## src/rtl/counter_pkg.sv

```systemverilog
// ============================================================================
//  Module      : counter_pkg
//  Description : Shared constants for the basic counter library.
//  Revision    : 1.0 - initial release
// ============================================================================
`default_nettype none

package counter_pkg;

  localparam int unsigned CNT_WIDTH = 4;

  localparam logic ST_IDLE = 1'b0;
  localparam logic ST_RUN  = 1'b1;

endpackage : counter_pkg

`default_nettype wire

```

## src/rtl/sync_load_down_counter.sv

```systemverilog
// ============================================================================
//  Module      : sync_load_down_counter
//  Description : Loadable down counter / timer with one-shot or periodic reload
//                and a registered one-cycle terminal-count pulse.
//  Revision    : 1.0 - initial release
// ============================================================================
`default_nettype none

module sync_load_down_counter
  import counter_pkg::*;
#(
  parameter int unsigned WIDTH = CNT_WIDTH
) (
  input  logic             clk,
  input  logic             rst,
  input  logic             load,
  input  logic [WIDTH-1:0] d_in,
  input  logic             en,
  input  logic             auto_reload,
  output logic [WIDTH-1:0] count,
  output logic             tc,
  output logic             busy
);

  localparam logic [WIDTH-1:0] c_zero = '0;
  localparam logic [WIDTH-1:0] c_one  = {{(WIDTH-1){1'b0}}, 1'b1};

  logic             r_state;
  logic [WIDTH-1:0] r_count;
  logic [WIDTH-1:0] r_reload;
  logic             r_tc;

  logic             w_state_nxt;
  logic [WIDTH-1:0] w_count_nxt;
  logic [WIDTH-1:0] w_reload_nxt;
  logic             w_tc_nxt;

  always_ff @(posedge clk or posedge rst) begin
    if (rst) begin
      r_state  <= ST_IDLE;
      r_count  <= c_zero;
      r_reload <= c_zero;
      r_tc     <= 1'b0;
    end else begin
      r_state  <= w_state_nxt;
      r_count  <= w_count_nxt;
      r_reload <= w_reload_nxt;
      r_tc     <= w_tc_nxt;
    end
  end

  always_comb begin
    w_state_nxt  = r_state;
    w_count_nxt  = r_count;
    w_reload_nxt = r_reload;
    w_tc_nxt     = 1'b0;

    if (load) begin
      // A load overrides any expiry landing on the same edge.
      w_count_nxt  = d_in;
      w_reload_nxt = d_in;
      w_state_nxt  = (d_in != c_zero) ? ST_RUN : ST_IDLE;
    end else begin
      case (r_state)
        ST_RUN: begin
          if (en) begin
            if (r_count == c_one) begin
              w_tc_nxt = 1'b1;
              if (auto_reload) begin
                w_count_nxt = r_reload;
              end else begin
                w_count_nxt = c_zero;
                w_state_nxt = ST_IDLE;
              end
            end else if (r_count == c_zero) begin
              // Unreachable in normal operation; park safely instead of wrapping.
              w_state_nxt = ST_IDLE;
            end else begin
              w_count_nxt = r_count - c_one;
            end
          end
        end
        default: begin
          w_state_nxt = ST_IDLE;
        end
      endcase
    end
  end

  assign count = r_count;
  assign tc    = r_tc;
  assign busy  = (r_state == ST_RUN);

endmodule : sync_load_down_counter

`default_nettype wire

```

## config.mk

```make
export PLATFORM = ihp-sg13g2
export DESIGN_NAME = sync_load_down_counter
export DESIGN_NICKNAME = d
export VERILOG_FILES = /design/src/rtl/counter_pkg.sv /design/src/rtl/sync_load_down_counter.sv
export SDC_FILE = /design/constraint.sdc
export NUM_CORES = 1
export LEC_CHECK = 0
export BUFFER_PORTS_ARGS = -buffer_cell sg13g2_buf_2
export CORE_AREA = 25 25 88 91
export DETAILED_ROUTE_END_ITERATION = 7
export DIE_AREA = 0 0 113 116
export PLACE_DENSITY = 0.5
export SYNTH_ARGS = -nofsm -noshare
export SYNTH_HDL_FRONTEND = slang
export SYNTH_SLANG_ARGS = --single-unit
```

## constraint.sdc

```tcl
create_clock -name clk -period 0.9 [get_ports clk]
set_input_delay 0.09 -clock clk [delete_from_list [all_inputs] [get_ports clk]]
set_output_delay 0.09 -clock clk [all_outputs]
set_load 0.03 [all_outputs]
```

* After elaboration in Yosys (flattened, before gate mapping)
Cells that the tools add are included.
** Word-level totals
- Register bits :: 10
- Input port bits :: 9
- Output and inout bits :: 6
- Logic and storage cells :: 29
** Cells by class
- Add/sub/neg operators :: 1
- Equal/unequal tests :: 2
- Multiplexer cells :: 17
- Reduce and logical (&&, ||, !) cells :: 5
** Operators with widths (count)
- $mux W4 :: 6
- $mux W1 :: 11
- $eq A4 B1 Y1 const B :: 1
- $logic_not A4 Y1 :: 1
- $reduce_bool A2 Y1 :: 2
- $reduce_bool A4 Y1 :: 1
- $sub A4 B1 Y4 const B :: 1
- $ne A3 B3 Y1 const B :: 1
- $reduce_and A3 Y1 :: 1

* Logic depth before layout (Yosys ltp)
- Depth in word-level cells :: 6
- Depth in mapped cells :: 5
- Depth with buffers taken out :: 4

* Least setup slack after synthesis
OpenSTA, ideal clock, no wires.
- Kind :: reg2reg
- From :: register r_count[2], in the netlist count[2]
- To :: register r_count[0], in the netlist count[0]
- Arrival :: 0.682 ns
- Path slack :: 0.091 ns
- Cell stages (with the launch flop) :: 4
- Buffers on the path :: 0
- Clock period less this slack :: 0.809 ns
- Cells stage by stage :: dfrbpq_1 -> nor3_1 -> mux2_2 -> o21ai_1
** On the way
- Cells in the longest elaborated chain, start to end :: 5
- Elaborated cells on any way between the ends :: 8
- Classes of those cells :: eq/ne: 2; mux: 4; reduce/logical: 2
** Ends and longest elaborated chain
- from (decl) :: line sync_load_down_counter.sv:29 : logic [WIDTH-1:0] r_count;
- from (signal assigned) :: line sync_load_down_counter.sv:41 : r_count <= c_zero;
- from (signal assigned) :: line sync_load_down_counter.sv:46 : r_count <= w_count_nxt;
- $eq A4 B1 Y1 :: line sync_load_down_counter.sv:67 : if (r_count == c_one) begin
- $mux W4 :: line sync_load_down_counter.sv:67
- $mux W4 :: line sync_load_down_counter.sv:66 : if (en) begin
- $mux W4 :: line sync_load_down_counter.sv:64 : case (r_state)
- $mux W4 :: line sync_load_down_counter.sv:58 : if (load) begin
Several ways; a longest one is shown, not always the timed one. The select of a mux whose other input is x is not followed.
A chain may end at the register's enable or synchronous reset.

* Final worst setup path
Same ends and word-level chain as after synthesis.

==> impl_metrics.py <==
metrics = {
    "clock_tree": {
        "insertion_delay_ps": 160,
        "cts_tree": "built",
        "clock_sinks": 10,
        "cts.root.buffer_cell": "buf_2",
        "htree_levels": 1,
        "numCtsBuffers": 3,
        "path_clk_slew_ps": 60,
        "postCtsHoldBufs": 0,
        "cts_setup_buffers": 0,
        "post_cts_resized": 0,
        "clock_path_buffers": 2,
    },
    "yosys": {
        "yosysWarnings": 1,
        "synth.avg_cell_area_um2": 15.8,
        "synthMuxAreaShare_pct": 3.76,
        "synthTopCellsByCount": "dfrbpq_1 (10), o21ai_1 (10), inv_1 (6)",
        "syn-num-nets": 73,
        "synth_xor_area_share_pct": 0,
        "yosysTopAreaCellShare_pct": 48.4,
        "post_synth_num_cell_types": 24,
        "yosys_register_bits": 10,
        "netlist_area_um2": 1010,
        "synth_compound_area_share_pct": 14.0,
        "synth-simple-area-share_pct": 27.4,
        "synth_comb_area_leader": "simple AND/OR/NAND/NOR gates",
        "netlist_top_cells_area": "dfrbpq_1 (48%), o21ai_1 (9.0%), nand2_1 (3.6%)",
        "yosysSeqAreaShare_pct": 48.4,
        "synth_top_cell_by_area": "dfrbpq_1",
        "synthFlopType": "dfrbpq_1",
        "synthCells": 64,
    },
    "die": {
        "nWellTaps": 0,
        "io_pins": 15,
        "die_x_um": 113,
        "rows": 17,
        "initial_core_util_pct": 25.2,
        "fp.coreArea_um2": 4010,
        "die_area_um2": 13100,
        "die_height_um": 116,
    },
    "critical_path": {
        "crit_path_max_incr_delay_ps": 230,
        "cp_max_fo": 7,
        "cp_cell_sequence": "nor3_1 -> mux2_2 -> o21ai_1",
        "arrival_ps": 840,
        "critPathCaptureType": "flip-flop",
        "worstPathRequired_ps": 940,
        "path_class": "flip-flop to flip-flop",
        "cp-start-kind": "flip-flop",
        "critPathSlowestCell": "dfrbpq_1",
    },
    "timing": {
        "hold_violations": 0,
        "fmax_mhz": 1240,
        "post-route-period-util_pct": 89.4,
        "slew_headroom_pct": 90.1,
        "maxSlewViolCount": 0,
        "finalSetupViolCount": 0,
        "drv_fanout": 0,
        "fin_worst_skew_ps": 1.01,
        "worst_pin_slew_ps": 248,
        "grt_setup_unrepaired": "no",
        "layout_min_cycle_time_ps": 804,
        "fin_tns_setup_ps": 0,
    },
    "place": {
        "port_buffers": 14,
        "post-place-cells": 79,
        "place_hpwl_um": 1730,
        "placed_area_um2": 1140,
        "place_congestion": 0.475,
    },
    "power": {
        "power_uw": 1010,
        "vdd_drop_max_mv": 4.95,
        "power.static_leakage_uw": 0.178,
        "p_per_area_nw_per_um2": 858,
    },
    "finish": {
        "multi_input_area_um2": 457,
        "nets": 93,
        "regArea_um2": 490,
        "layout-drive-gt1-share_pct": 29.3,
        "postLayoutCellArea_um2": 1170,
        "fin_cells": 82,
        "area_growth_pct": 15.8,
        "antenna_cells": 0,
        "nFillCells": 289,
    },
    "route": {
        "vias_per_cell": 5.99,
        "postRouteAntennaNets": 0,
        "drc_errors": 0,
        "vias": 491,
        "drt-total-wl_um": 2120,
        "drtIter0Drc": 44,
        "routedWlPerCell_um": 25.8,
        "dr.pass1.iters": 4,
    },
    "status": {
        "outcome": "finished clean",
    },
    "global_routing": {
        "grt_antenna_before_repair": 0,
        "grt_pass1_wl_um": 3330,
        "grt_max_degree": 9,
        "grt_pass1_vias": 544,
        "globalRouteTotalUtil_pct": 2.47,
        "overflow": 0,
    },
    "flow_run": {
        "drv_cap": 0,
    },
    "hold_path": {
        "hp-class": "input pin to flip-flop",
    },
}
## report_power, final
| part | internal [uW] | switching [uW] |
|---|---|---|
| clock network | 66.6 | 98.4 |
| registers | 638 | 29.3 |
| logic | 77.8 | 96.1 |
## registers in the layout, indices dropped and copies added (netlist names)
name      count
busy          1
count         4
r_reload      4
tc            1
## cells by family after synthesis
group | count (synthesis)
AO/OA/AOI/OAI | 15
buffers and inverters | 8
flip-flops | 10
multiplexers | 2
AND/OR/NAND/NOR | 29
## metrics by stage
step | util (%) | hold WS, ps | setup WS, ps
finish | 29.2 | 109 | 95.6
global placement | 28.6 | 286 | 110
CTS | 29.2 | 106 | 84.7
floorplan | - | 202 | 91.0
detailed placement | 28.6 | 286 | 118
global route | 29.2 | 115 | 23.3
## metal layers
layer | routed length, um | vias up | GRT usage (%)
Metal5 | 0 | - | 0
Metal4 | 11 | 0 | 0
Metal3 | 1020 | 6 | 4.37
Metal2 | 1080 | 220 | 5.63
Metal1 | - | 265 | -
## worst max-delay path, delay by kind of cell (launching register included)
family / cells / cell delay (ps)
muxes: 1 / 210
DFF: 1 / 230
and+or+nand+nor: 1 / 140
AOI/OAI and AO/OA: 1 / 90
## path summary, 6_finish.rpt
path	endpoint	cells after the start	from	slack, ps
hold reg to reg	r_reload[3]	2	r_reload[3]	300
setup / recovery	count[0]	3	count[2]	100
setup reg to reg	count[0]	3	count[2]	100
hold / removal	count[3]	3	d_in[3]	110
max in group asynchronous	r_reload[3]	3	rst	520
min in group asynchronous	r_reload[1]	2	rst	270
## cells in the final DEF, fill, tap and decap left out, drive strengths merged
| master | count |
|---|---|
| nor2 | 2 |
| mux2 | 2 |
| o21ai | 10 |
| a21oi | 3 |
| and2 | 1 |
| nor2b | 3 |
| a21o | 1 |
| nand2b | 3 |
| nand3 | 3 |
| a22oi | 1 |
| inv | 6 |
| or2 | 2 |
| nor4 | 2 |
| or3 | 1 |
| buf | 20 |
| nor3 | 5 |
| nand2 | 7 |
| dfrbpq | 10 |
## layout make-up
type / count / share of cell area [%]
clock buffers: 3 / 2.32
multi-input cells: 46 / 39.0
flip-flops and latches: 10 / 41.8
inverters: 6 / 2.79
repair buffers: 17 / 14.1
(Power assumes the default switching activity.)
